===== src/rtl/bru_npc_pkg.sv =====
`default_nettype none
// ============================================================================
// Module      : bru_npc_pkg
// Description : Shared constants for the branch/next-PC unit: datapath width,
//               reset PC, conditional-branch funct3 codes and link registers.
// Revision    : 1.0 - initial release
// ============================================================================
package bru_npc_pkg;

    localparam int          c_cpu_width = 32;
    localparam logic [31:0] c_reset_pc  = 32'h8000_0000;

    // funct3 encodings of the RV32 conditional branches
    typedef enum logic [2:0] {
        BR_BEQ  = 3'b000,
        BR_BNE  = 3'b001,
        BR_BLT  = 3'b100,
        BR_BGE  = 3'b101,
        BR_BLTU = 3'b110,
        BR_BGEU = 3'b111
    } br_funct_e;

    // Registers that act as link registers for return-address prediction
    localparam logic [4:0] c_link_x1 = 5'd1;
    localparam logic [4:0] c_link_x5 = 5'd5;

    function automatic logic is_link(input logic [4:0] idx);
        return (idx == c_link_x1) || (idx == c_link_x5);
    endfunction

endpackage
`default_nettype wire


===== src/rtl/bru_ras.sv =====
`default_nettype none
// ============================================================================
// Module      : bru_ras
// Description : Circular return-address stack. A push onto a full stack
//               overwrites the oldest entry; a pop from an empty stack is
//               ignored; push and pop together replace the top entry.
// Revision    : 1.0 - initial release
// ============================================================================
module bru_ras #(
    parameter int XLEN  = 32,
    parameter int DEPTH = 4
) (
    input  wire logic            i_clk,
    input  wire logic            i_rst,
    input  wire logic            i_push,
    input  wire logic            i_pop,
    input  wire logic [XLEN-1:0] i_wdata,
    output logic      [XLEN-1:0] o_top,
    output logic                 o_valid
);

    localparam int                 c_ptr_w = $clog2(DEPTH);
    localparam logic [c_ptr_w:0]   c_full  = (c_ptr_w+1)'(DEPTH);

    logic [XLEN-1:0]    r_mem [DEPTH];
    logic [c_ptr_w-1:0] r_ptr;      // next write slot; top lives at r_ptr-1
    logic [c_ptr_w:0]   r_count;    // live entries, saturates at DEPTH
    logic [c_ptr_w-1:0] w_top_idx;
    logic               w_empty;

    assign w_top_idx = r_ptr - 1'b1;
    assign w_empty   = (r_count == '0);
    assign o_valid   = ~w_empty;
    assign o_top     = w_empty ? '0 : r_mem[w_top_idx];

    // Stack pointer, occupancy and entry storage
    always_ff @(posedge i_clk) begin
        if (i_rst) begin
            r_ptr   <= '0;
            r_count <= '0;
            for (int i = 0; i < DEPTH; i++) begin
                r_mem[i] <= '0;
            end
        end else if (i_push && i_pop && !w_empty) begin
            r_mem[w_top_idx] <= i_wdata;
        end else if (i_push) begin
            r_mem[r_ptr] <= i_wdata;
            r_ptr        <= r_ptr + 1'b1;
            if (r_count != c_full) begin
                r_count <= r_count + 1'b1;
            end
        end else if (i_pop && !w_empty) begin
            r_ptr   <= r_ptr - 1'b1;
            r_count <= r_count - 1'b1;
        end
    end

endmodule
`default_nettype wire


===== src/rtl/bru_npc.sv =====
`default_nettype none
// ============================================================================
// Module      : bru_npc
// Description : Branch/next-PC unit. Owns the PC, resolves conditional
//               branches and jal/jalr targets, detects misaligned targets
//               (sticky fault), drives a return-address stack and keeps
//               branch statistics counters.
// Revision    : 1.0 - initial release
// ============================================================================
module bru_npc
    import bru_npc_pkg::*;
#(
    parameter int              XLEN      = c_cpu_width,
    parameter logic [XLEN-1:0] RESET_PC  = c_reset_pc,
    parameter int              RAS_DEPTH = 4,
    parameter int              CNT_W     = 32,
    parameter bit              IALIGN16  = 1'b0
) (
    input  wire logic             i_clk,
    input  wire logic             i_rst,
    input  wire logic             i_valid,
    input  wire logic             i_stall,
    input  wire logic             i_idu_jal,
    input  wire logic             i_idu_jalr,
    input  wire logic             i_idu_brch,
    input  wire logic [2:0]       i_funct3,
    input  wire logic [4:0]       i_rs1_idx,
    input  wire logic [4:0]       i_rd_idx,
    input  wire logic [XLEN-1:0]  i_rs1,
    input  wire logic [XLEN-1:0]  i_rs2,
    input  wire logic [XLEN-1:0]  i_imm,
    input  wire logic [XLEN-1:0]  i_alu_out,
    output logic      [XLEN-1:0]  o_pc,
    output logic      [XLEN-1:0]  o_next_pc,
    output logic                  o_taken,
    output logic                  o_misalign,
    output logic                  o_fault,
    output logic      [XLEN-1:0]  o_ras_pred,
    output logic                  o_ras_valid,
    output logic      [CNT_W-1:0] o_br_cnt,
    output logic      [CNT_W-1:0] o_br_taken_cnt,
    output logic      [CNT_W-1:0] o_ras_miss_cnt
);

    logic [XLEN-1:0]  r_pc;
    logic             r_fault;
    logic [CNT_W-1:0] r_br_cnt;
    logic [CNT_W-1:0] r_br_taken_cnt;
    logic [CNT_W-1:0] r_ras_miss_cnt;

    logic             w_is_jal, w_is_jalr, w_is_br;
    logic             w_br_cond;
    logic [XLEN-1:0]  w_seq, w_jalr_tgt, w_br_tgt, w_target;
    logic             w_en, w_upd;
    logic             w_push, w_pop, w_miss;

    // Decode flags are exclusive; priority still resolves jal > jalr > branch
    assign w_is_jal  = i_idu_jal;
    assign w_is_jalr = i_idu_jalr & ~i_idu_jal;
    assign w_is_br   = i_idu_brch & ~i_idu_jal & ~i_idu_jalr;

    assign w_seq      = r_pc + XLEN'(4);
    assign w_jalr_tgt = {i_alu_out[XLEN-1:1], 1'b0};
    assign w_br_tgt   = r_pc + i_imm;

    // Conditional-branch comparison; reserved funct3 codes never branch
    always_comb begin
        w_br_cond = 1'b0;
        case (i_funct3)
            BR_BEQ:  w_br_cond = (i_rs1 == i_rs2);
            BR_BNE:  w_br_cond = (i_rs1 != i_rs2);
            BR_BLT:  w_br_cond = ($signed(i_rs1) <  $signed(i_rs2));
            BR_BGE:  w_br_cond = ($signed(i_rs1) >= $signed(i_rs2));
            BR_BLTU: w_br_cond = (i_rs1 <  i_rs2);
            BR_BGEU: w_br_cond = (i_rs1 >= i_rs2);
            default: w_br_cond = 1'b0;
        endcase
    end

    // Target select and next-PC mux
    always_comb begin
        w_target = w_seq;
        o_taken  = 1'b0;
        if (w_is_jal) begin
            w_target = i_alu_out;
            o_taken  = 1'b1;
        end else if (w_is_jalr) begin
            w_target = w_jalr_tgt;
            o_taken  = 1'b1;
        end else if (w_is_br && w_br_cond) begin
            w_target = w_br_tgt;
            o_taken  = 1'b1;
        end
    end

    assign o_next_pc  = w_target;
    // jalr clears bit 0 itself, so only jal/branch can be odd
    assign o_misalign = o_taken &
                        ((~IALIGN16 & w_target[1]) | ((w_is_jal | w_is_br) & w_target[0]));

    assign w_en  = i_valid & ~i_stall & ~r_fault;
    assign w_upd = w_en & ~o_misalign;

    // A jalr that both links and returns through the same register is a call only
    assign w_push = w_upd & (w_is_jal | w_is_jalr) & is_link(i_rd_idx);
    assign w_pop  = w_upd & w_is_jalr & is_link(i_rs1_idx) &
                    ~(is_link(i_rd_idx) & (i_rs1_idx == i_rd_idx));
    assign w_miss = w_pop & (~o_ras_valid | (w_jalr_tgt != o_ras_pred));

    bru_ras #(
        .XLEN  (XLEN),
        .DEPTH (RAS_DEPTH)
    ) u_ras (
        .i_clk   (i_clk),
        .i_rst   (i_rst),
        .i_push  (w_push),
        .i_pop   (w_pop),
        .i_wdata (w_seq),
        .o_top   (o_ras_pred),
        .o_valid (o_ras_valid)
    );

    // PC register and sticky misalign fault
    always_ff @(posedge i_clk) begin
        if (i_rst) begin
            r_pc    <= RESET_PC;
            r_fault <= 1'b0;
        end else if (w_en) begin
            if (o_misalign) begin
                r_fault <= 1'b1;
            end else begin
                r_pc <= o_next_pc;
            end
        end
    end

    // Branch and return-prediction statistics, frozen on a faulting cycle
    always_ff @(posedge i_clk) begin
        if (i_rst) begin
            r_br_cnt       <= '0;
            r_br_taken_cnt <= '0;
            r_ras_miss_cnt <= '0;
        end else if (w_upd) begin
            if (w_is_br) begin
                r_br_cnt <= r_br_cnt + 1'b1;
            end
            if (w_is_br && w_br_cond) begin
                r_br_taken_cnt <= r_br_taken_cnt + 1'b1;
            end
            if (w_miss) begin
                r_ras_miss_cnt <= r_ras_miss_cnt + 1'b1;
            end
        end
    end

    assign o_pc           = r_pc;
    assign o_fault        = r_fault;
    assign o_br_cnt       = r_br_cnt;
    assign o_br_taken_cnt = r_br_taken_cnt;
    assign o_ras_miss_cnt = r_ras_miss_cnt;

endmodule
`default_nettype wire


===== config.mk =====
export PLATFORM = asap7
export DESIGN_NAME = bru_npc
export DESIGN_NICKNAME = d
export VERILOG_FILES = /design/src/rtl/bru_npc_pkg.sv /design/src/rtl/bru_ras.sv /design/src/rtl/bru_npc.sv
export SDC_FILE = /design/constraint.sdc
export NUM_CORES = 1
export LEC_CHECK = 0
export ABC_AREA = 1
export ABC_CLOCK_PERIOD_IN_PS = 2600
export BUFFER_PORTS_ARGS = -buffer_cell BUFx2_ASAP7_75t_R
export CAP_MARGIN = 20
export CORE_ASPECT_RATIO = 0.8
export CORE_MARGIN = 1
export CORE_UTILIZATION = 50
export CORNER = WC
export DETAILED_ROUTE_END_ITERATION = 10
export HOLD_SLACK_MARGIN = 10.0
export PLACE_DENSITY = 0.73
export SYNTH_ARGS = -nofsm -noshare
export SYNTH_HDL_FRONTEND = slang
export SYNTH_SLANG_ARGS = --single-unit

===== constraint.sdc =====
# times in ps, capacitances in fF
create_clock -name i_clk -period 2600 [get_ports i_clk]
set_clock_uncertainty 15 [all_clocks]
set_input_delay 130 -clock i_clk [delete_from_list [all_inputs] [get_ports i_clk]]
set_output_delay 130 -clock i_clk [all_outputs]
set_load 2 [all_outputs]

==> impl_metrics.tcl, run 1 <==
set metrics [dict create \
    outcome "complete, no violations" \
    finalSetupViolCount 0 \
    cts_buffer_depth 3 \
    cts_setup_buffers 0 \
    crit_buf_inv 7 \
    grt_pass1_vias 20361 \
    synth_ff_type "DFFHQNx1" \
    clock-sinks 262 \
    n_antenna_cell 0 \
    arrival_ps 1566 \
    gp_congestion 0.614 \
    fillCellCount 3048 \
    die_height_um 23.8 \
    async_reset_ff_frac 0 \
    synthesis.area_um2 296 \
    ys_types 41 \
    worstPathCellList "BUFx2 -> XOR2x2 -> NOR2x1 -> NAND2x1 -> NOR2x1 -> NAND2x2 -> NOR3x1 -> NOR2x2 -> INVx1 -> OAI21x1 -> NOR2x1 -> AOI21x1 -> BUFx2 -> NOR2x1 -> INVx2 -> AOI21x1 -> BUFx2 -> NAND3x2 -> NOR3x1 -> NOR2x2 -> BUFx2 -> OAI21x1 -> BUFx2 -> OAI21x1" \
    row_count 80 \
    core-area_um2 587 \
    clockRootBuffer "BUFx8" \
    drc 0 \
    ant_nets 0 \
    synth_seq_area_share 0.258 \
    tightest_slew_ps 278 \
    syn_nets 2618 \
    cts_tree "built" \
    layout.cells.non_filler 2941 \
    htree_levels 1 \
    drv_cap 0 \
    dp_hpwl_um 5920 \
    final-hold-violation-count 0 \
    cts_hold_buffers 0 \
    routed_via_density 7.62 \
    io_pins 344 \
    hold_class "reg -> reg" \
    peakVddDrop_mv 0.732 \
    max_slew_margin 0.132 \
    period_needed_ps 1489 \
    placed_cells 2913 \
    ys_ff_latch 262 \
    fmax_mhz 672 \
    clk_pin_slew_ps 21 \
    worstSetupPathType "in -> reg" \
    grt_overflow 0 \
    grt_setup_unrepaired "no" \
    fp.dieW_um 29.2 \
    drive_gt1_frac 0.322 \
    min_period_over_period 0.573 \
    critical_path.top_delay_family "simple AND/OR/NAND/NOR gates" \
    grtUsageTotal 0.127 \
    slowest_stage "BUFx2" \
    start_util 0.504 \
    crit_top_cell "BUFx2" \
    die_area_um2 693 \
    required_ps 2677 \
    startpoint_type "input pin" \
    clock_latency_ps 129 \
    netlist_instances 2468 \
    synth_warnings 1 \
    dp_slack_ps 1022 \
    avgSynthCellArea_um2 0.120 \
    numCtsBuffers 17 \
    avgRoutedWirePerCell_um 2.55 \
    drv_slew 0 \
    crit_fanout 32 \
    finalWirelength_um 7490 \
    leakage_uw 4.19 \
    timing.setup.tns_ps 0 \
    vias 22409 \
    ctsResizeCount 0 \
    grt_max_degree 58 \
    p_per_area_mw_per_mm2 718 \
    grt_pass1_wl_um 11300 \
    setup_slack_ps 1111 \
    first_pass_iters 4 \
    max_stage_delay_ps 130 \
    endpoint_kind "register" \
    synthToLayoutAreaGrowth_pct 9.99 \
    drtIter0Drc 460 \
    port-buffer-count 343 \
    nNetsFinal 2881 \
]
path summary, 6_finish.rpt:
check                    start  slack (ps)            endpoint  cells after the start
max reg2reg            o_pc[0]        1303  u_ras.r_mem[1][27]                     17
min          u_ras.r_mem[1][3]          59   u_ras.r_mem[1][3]                      1
max                  i_rs2[27]        1111  u_ras.r_mem[0][10]                     24
min reg2reg  u_ras.r_mem[1][3]          59   u_ras.r_mem[1][3]                      1
layer usage:
| metal | vias up | GRT usage | wire [µm] |
|---|---|---|---|
| M1 | 8540 | - | - |
| M2 | 11985 | 0.307 | 2840 |
| M3 | 1632 | 0.235 | 3260 |
| M4 | 248 | 0.0477 | 1050 |
| M5 | 4 | 0.0327 | 332 |
| M6 | 0 | 0 | 2 |
| M7 | - | 0 | 0 |
cell families after synthesis:
kind of cell	count (synthesis)	share of synthesized area
flip-flops	262	0.258
AO/OA/AOI/OAI	675	0.258
adder cells (fa/ha/maj)	12	0.00582
AND/OR/NAND/NOR	817	0.283
XOR/XNOR	181	0.0986
buffers and inverters	521	0.0962
layout make-up:
cell class | instances | area [µm²] | area share
timing repair buffer | 373 | 27.4 | 0.0844
clock inverter | 3 | 0.365 | 0.00112
clock buffer | 25 | 7.03 | 0.0216
multi-input combinational | 1685 | 191 | 0.587
sequential | 262 | 76.4 | 0.235
tap | 201 | 5.86 | 0.0180
inverter | 392 | 17.3 | 0.0531
cells in the mapped netlist (12+ instances only):
master	n	share of area
AND2x2	148	0.044
AND3x1	76	0.022
AND4x1	12	0.0041
AND5x1	12	0.0047
AO21x1	114	0.034
AO22x1	54	0.024
AOI21x1	103	0.041
AOI22x1	18	0.0089
BUFx2	103	0.025
BUFx3	12	0.0036
DFFHQNx1	262	0.26
INVx1	388	0.057
NAND2x1	172	0.051
NAND3x1	135	0.073
NOR2x1	197	0.058
OA21x2	107	0.037
OAI21x1	239	0.094
OR3x1	21	0.0062
XNOR2x2	46	0.025
XOR2x2	127	0.069
cells in the final DEF (no fill, tap or decap), types with 46 or more instances in the layout:
cell and count:
XNOR2x2 46, AO22x1 54, NOR2x1 197, NAND2x1 172
BUFx2 365, AND2x2 148, DFFHQNx1 262, OA21x2 107
INVx1 385, OAI21x1 239, AOI21x1 103, XOR2x2 127
NAND3x1 135, AND3x1 76, AO21x1 114
registers in the layout, summed over array words and instances, names as in the netlist:
register / flops
u_ras.r_ptr: 2
o_br_taken_cnt: 32
o_pc: 32
o_br_cnt: 32
u_ras.r_count: 3
u_ras.r_mem: 128
o_ras_miss_cnt: 32
o_fault: 1
where the power goes:
part | internal, µW | leakage [µW] | switching [µW]
clock | 45.5 | 0.159 | 35.7
combinational | 22.4 | 3.37 | 29.1
sequential | 95.5 | 0.662 | 1.13
through the flow:
stage	cell area (µm²)	power, µW	util	hold slack, ps
5_1_grt	325	239	0.554	59.7
2_1_floorplan	296	143	-	57.0
3_5_place_dp	318	155	0.542	59.9
4_1_cts	325	234	0.554	59.3
3_3_place_gp	318	155	0.542	59.4
6_report	325	234	0.554	59.5
No activity file was read; power rests on OpenSTA's default activity.
==> inputs of run 2 (changes only) <==
--- a/config.mk
+++ b/config.mk
@@ -6,7 +6,7 @@
 export NUM_CORES = 1
 export LEC_CHECK = 0
 export ABC_AREA = 1
-export ABC_CLOCK_PERIOD_IN_PS = 2600
+export ABC_CLOCK_PERIOD_IN_PS = 1550
 export BUFFER_PORTS_ARGS = -buffer_cell BUFx2_ASAP7_75t_R
 export CAP_MARGIN = 20
 export CORE_ASPECT_RATIO = 0.8
==> constraint.sdc (replaced) <==
# times in ps, capacitances in fF
create_clock -name i_clk -period 1550 [get_ports i_clk]
set_clock_uncertainty 15 [all_clocks]
set_input_delay 77.5 -clock i_clk [delete_from_list [all_inputs] [get_ports i_clk]]
set_output_delay 77.5 -clock i_clk [all_outputs]
set_load 2 [all_outputs]
==> run 2 against run 1 <==
Flip-flop and latch count unchanged. Setup slack worse by 720 ps. Cell area down 0.19%. First-iteration DRC count down 5.2%. Total power up 60%. Critical path depth unchanged. Clock power up 50%. Sequential power up 68%. Worst hold slack worse by 42 ps. Largest cell class unchanged.
==> impl_metrics.tcl, run 2 (same netlist as run 1, synthesis figures left out) <==
set metrics [dict create \
    outcome "complete, no violations" \
    fp.dieW_um 29.2 \
    grt_max_degree 51 \
    clock_latency_ps 127 \
    peakVddDrop_mv 0.974 \
    holdWs_ps 17.1 \
    n_antenna_cell 0 \
    largest_reg_flops 128 \
    worstPathCellList "BUFx2 -> XOR2x2 -> NOR2x1 -> AND2x2 -> NAND2x2 -> INVx2 -> NAND2x1 -> AOI21x1 -> OAI21x1 -> NAND2x1 -> INVx2 -> NOR2x1 -> AOI21x1 -> NOR2x1 -> INVx2 -> OAI21x1 -> NAND3x2 -> NOR2x2 -> AOI21x1 -> NOR2x1 -> BUFx2 -> BUFx5 -> NAND3x1 -> OAI21x1" \
    finalWirelength_um 7490 \
    fmax_mhz 862 \
    start_util 0.504 \
    r2r_start "u_ras.r_ptr[0]" \
    ctsResizeCount 0 \
    min_period_over_period 0.749 \
    cp_num_cells 24 \
    regMostFlops "u_ras.r_mem" \
    drv_cap 0 \
    ant_nets 0 \
    port-buffer-count 343 \
    cts_setup_buffers 0 \
    crit_buf_inv 6 \
    dp_hpwl_um 5920 \
    routed_via_density 7.63 \
    drive_gt1_frac 0.323 \
    min_from "i_alu_out[25]" \
    worstSetupPathType "in -> reg" \
    rrSetupSlack_ps 392 \
    htree_levels 1 \
    clk_pin_slew_ps 23 \
    dp_slack_ps 294 \
    timing.setup.tns_ps 0 \
    hold_depth 4 \
    leakage_uw 4.17 \
    finalSetupViolCount 0 \
    max_slew_margin 0.154 \
    cts_tree "built" \
    crit_fanout 50 \
    row_count 80 \
    endpoint_kind "register" \
    vias 22462 \
    gp_congestion 0.625 \
    required_ps 1641 \
    grt_pass1_vias 20438 \
    drc 0 \
    clock-sinks 262 \
    cts_hold_buffers 1 \
    clockRootBuffer "BUFx8" \
    nNetsFinal 2885 \
    slowest_stage "BUFx5" \
    layout_common_cells "385 x INVx1, 369 x BUFx2, 262 x DFFHQNx1" \
    die_area_um2 693 \
    cts_buffer_depth 3 \
    startpoint_type "input pin" \
    worstReg2RegEnd "o_ras_miss_cnt[19]" \
    tightest_slew_ps 271 \
    grtUsageTotal 0.126 \
    drv_slew 0 \
    max_stage_delay_ps 117 \
    avgRoutedWirePerCell_um 2.54 \
    min_to "o_pc[25]" \
    die_height_um 23.8 \
    first_pass_iters 4 \
    final-hold-violation-count 0 \
    numCtsBuffers 17 \
    period_needed_ps 1161 \
    arrival_ps 1252 \
    drtIter0Drc 436 \
    p_per_area_mw_per_mm2 1150 \
    io_pins 344 \
    ff2ff_path_depth 15 \
    hold_class "in -> reg" \
    grt_setup_unrepaired "no" \
    grt_pass1_wl_um 11200 \
    setup_slack_ps 389 \
    core-area_um2 587 \
    crit_top_cell "NOR2x1" \
    synthToLayoutAreaGrowth_pct 9.77 \
    grt_overflow 0 \
    critical_path.top_delay_family "simple AND/OR/NAND/NOR gates" \
    layout_commonest_cell "INVx1" \
]
## run 2: changes by cell type in the layout (fill, tap and decap cells not counted)
cell | previous run | this run
BUFx5 | 4 | 2
BUFx4f | 1 | 5
BUFx10 | 5 | 1
BUFx2 | 365 | 369
INVx3 | 0 | 1
INVx8 | 1 | 0
INVx6 | 1 | 0
BUFx24 | 2 | 0
BUFx3 | 3 | 7
CKINVDCx11 | 0 | 1
## run 2: cell type report
class	count	area, µm²
clock inverters	3	0.554
inverters	392	17.3
flip-flops and latches	262	76.4
fillers	3059	262
well taps	201	5.86
clock buffers	25	5.95
repair buffers	377	27.7
multi-input cells	1685	191
## run 2: stage by stage
step	instance area, µm²	std cells	power (µW)	utilization
2_1_floorplan	296	2468	238	-
3_3_place_gp	318	2916	257	0.542
3_5_place_dp	318	2916	258	0.542
4_1_cts	325	2945	375	0.553
5_1_grt	325	2945	383	0.553
6_report	325	2945	375	0.553
## run 2: worst max path at each step
stage	from	slack [ps]	endpoint
2_1_floorplan	o_pc[0]	659	o_next_pc[27]
3_3_place_gp	i_rs2[27]	313	u_ras.r_mem[1][12]
6_report	i_rs1[25]	389	u_ras.r_mem[2][6]
3_5_place_dp	i_rs1[21]	294	u_ras.r_mem[1][9]
5_1_grt	i_rs2[27]	356	u_ras.r_mem[1][12]
4_1_cts	o_pc[0]	400	o_next_pc[27]
## run 2: per-layer routing
layer / GRT usage / vias to the layer above / wire, µm
M7: 0 / - / 0
M6: 0 / 0 / 1
M5: 0.0326 / 2 / 329
M4: 0.0464 / 247 / 1070
M3: 0.236 / 1550 / 3270
M2: 0.304 / 12113 / 2820
M1: - / 8550 / -
## run 2: power breakdown
part / total [µW] / internal (µW) / switching, µW
clock: 122 / 62.5 / 58.9
combinational: 90.3 / 37.8 / 49.2
sequential: 163 / 160 / 1.90
total: 375 / 260 / 110
## run 2: worst min-delay path, delay by kind of cell
kind / cells / cell delay, ps
AOI/OAI and AO/OA: 2 / 53
buffers and inverters: 2 / 45
==> inputs of run 3 (changes only) <==
--- a/config.mk
+++ b/config.mk
@@ -6,7 +6,7 @@
 export NUM_CORES = 1
 export LEC_CHECK = 0
 export ABC_AREA = 1
-export ABC_CLOCK_PERIOD_IN_PS = 1550
+export ABC_CLOCK_PERIOD_IN_PS = 1080
 export BUFFER_PORTS_ARGS = -buffer_cell BUFx2_ASAP7_75t_R
 export CAP_MARGIN = 20
 export CORE_ASPECT_RATIO = 0.8
==> constraint.sdc (replaced) <==
# times in ps, capacitances in fF
create_clock -name i_clk -period 1080 [get_ports i_clk]
set_clock_uncertainty 15 [all_clocks]
set_input_delay 54 -clock i_clk [delete_from_list [all_inputs] [get_ports i_clk]]
set_output_delay 54 -clock i_clk [all_outputs]
set_load 2 [all_outputs]
==> run 3 against run 2 <==
Cell area grew 1.2%. Register-to-register slack worse by 300 ps. First-iteration DRC count fell by 22%. Clock-buffer cell count fell by 1. Clock power rose by 53%. Combinational power rose by 44%. Setup slack worse by 350 ps. Total power is 47% higher. Sequential power is 43% higher.
==> impl_metrics.tcl, run 3 (same netlist as run 1, synthesis figures left out) <==
set metrics [dict create \
    cts_buffer_depth 3 \
    setup_slack_ps 42.8 \
    fin_area_um2 329 \
    hold_class "in -> reg" \
    drtIter0Drc 342 \
    switching_share 0.288 \
    row_count 80 \
    dp_hpwl_um 5920 \
    routed_via_density 7.65 \
    n_antenna_cell 0 \
    ant_nets 0 \
    endpoint_kind "primary output" \
    finalSetupViolCount 0 \
    grtUsageTotal 0.129 \
    worstPathCellList "INVx1 -> AND2x2 -> FAx1 -> INVx1 -> FAx1 -> NOR2x1 -> OA22x2 -> AO21x1 -> AND3x1 -> OAI21x1 -> NAND2x1 -> AND2x2 -> OAI21x1 -> NAND2x1 -> AND2x2 -> AOI21x1 -> OAI21x1 -> AND2x2 -> OAI21x1 -> NAND2x1 -> NAND2x1 -> INVx1 -> BUFx2" \
    p_per_area_mw_per_mm2 1680 \
    grt_overflow 0 \
    leakage_uw 4.27 \
    numCtsBuffers 16 \
    die_height_um 23.8 \
    slowest_stage "DFFHQNx1" \
    crit_fanout 5 \
    layout_commonest_cell "BUFx2" \
    io_pins 344 \
    clk_pin_slew_ps 25 \
    startpoint_type "register" \
    drc 0 \
    htree_levels 1 \
    avgRoutedWirePerCell_um 2.55 \
    critical_path.top_delay_family "simple AND/OR/NAND/NOR gates" \
    arrival_ps 968 \
    crit_buf_inv 4 \
    drive_gt1_frac 0.334 \
    final-hold-violation-count 0 \
    power_frac_seq 0.423 \
    layout_common_cells "398 x BUFx2, 381 x INVx1, 262 x DFFHQNx1" \
    timing.setup.tns_ps 0 \
    worstSetupPathType "reg -> out" \
    period_needed_ps 1037 \
    outcome "complete, no violations" \
    m2_length_um 2860 \
    grt_pass1_wl_um 11500 \
    p_switching_uw 159 \
    finalWirelength_um 7600 \
    clockRootBuffer "BUFx8" \
    drv_slew 0 \
    drv_cap 0 \
    fillCellCount 3100 \
    regMostFlops "u_ras.r_mem" \
    vias 22842 \
    clkPwrFrac 0.340 \
    dp_slack_ps 92.4 \
    grt_max_degree 51 \
    nNetsFinal 2923 \
    clock-sinks 262 \
    gp_congestion 0.603 \
    min_period_over_period 0.960 \
    core-area_um2 587 \
    max_slew_margin 0.205 \
    start_util 0.504 \
    placed_area_um2 319 \
    clock_latency_ps 126 \
    port-buffer-count 343 \
    wl_m4_um 1080 \
    peakVddDrop_mv 1.58 \
    tightest_slew_ps 255 \
    die_area_um2 693 \
    combPwrFrac 0.237 \
    p_int_uw 388 \
    route.m3.wl_um 3380 \
    required_ps 1011 \
    synthToLayoutAreaGrowth_pct 11.1 \
    fp.dieW_um 29.2 \
    cts_tree "built" \
    grt_pass1_vias 20829 \
    largest_reg_flops 128 \
    first_pass_iters 5 \
    max_stage_delay_ps 83 \
    fmax_mhz 964 \
]
## run 3: cell types whose count changed in the layout (fill, tap and decap cells not counted), moves of 3 or more
| cell | before | now |
|---|---|---|
| BUFx2 | 369 | 398 |
| BUFx6f | 0 | 6 |
| BUFx4f | 5 | 1 |
| INVx1 | 385 | 381 |
| INVx2 | 6 | 10 |
| BUFx5 | 2 | 5 |
## run 3: repair_timing
action	CTS	global route
hold buffers	18	0
gates resized for setup	1	2
setup endpoints to repair	1	6
cloned	0	0
setup buffers	3	7
endpoints found under the hold margin	22	0
pin swaps	1	6
## run 3: path summary, 6_finish.rpt
kind / from / cells after the start / to / slack, ps
max: o_pc[0] / 23 / o_next_pc[27] / 43
min: i_alu_out[14] / 3 / o_pc[14] / 14
max reg2reg: u_ras.r_ptr[0] / 13 / o_ras_miss_cnt[16] / 94
min reg2reg: u_ras.r_mem[1][2] / 1 / u_ras.r_mem[1][2] / 60
## run 3: power by group through the flow
stage	Combinational, µW	Clock [µW]	Sequential [µW]
after floorplan	99.1	0	240
after global placement	127	0	241
after global routing	136	195	233
after detailed placement	128	0	241
after CTS	130	188	233
final	130	187	233
## run 3: stage by stage
stage | hold WS (ps) | total power [µW] | util | instances
floorplan | 57.0 | 340 | - | 2468
global placement | 59.0 | 368 | 0.545 | 2928
detailed placement | 60.1 | 369 | 0.545 | 2928
CTS | 10.2 | 550 | 0.559 | 2977
global route | 11.2 | 564 | 0.560 | 2984
finish | 14.2 | 551 | 0.560 | 2984
## run 3: worst reg2reg max path, stage by stage, from the launching register on
cell and delay (ps):
DFFHQNx1 119, AND2x2 49, NOR2x1 41, INVx1 113, BUFx2 100, NOR2x1 35
OA21x2 45, XOR2x2 42, OR4x1 57, OR5x1 78, OR3x1 69, BUFx3 96
NAND3x1 80, AOI21x1 25
## run 3: cell type report
cell class	count	area [µm²]	area share
Sequential cell	262	76.4	0.233
Tap cell	201	5.86	0.0178
Clock buffer	24	6.56	0.0200
Clock inverter	4	0.408	0.00124
Inverter	392	17.3	0.0528
Timing Repair Buffer	416	31.1	0.0947
Multi-Input combinational cell	1685	191	0.581
## run 3: per-layer routing
metal | vias up | share of wire | GRT usage
M1 | 8626 | - | -
M2 | 12295 | 0.38 | 0.313
M3 | 1696 | 0.44 | 0.244
M4 | 223 | 0.14 | 0.0461
M5 | 2 | 0.037 | 0.0276
M6 | 0 | 0 | 0
M7 | - | 0 | 0
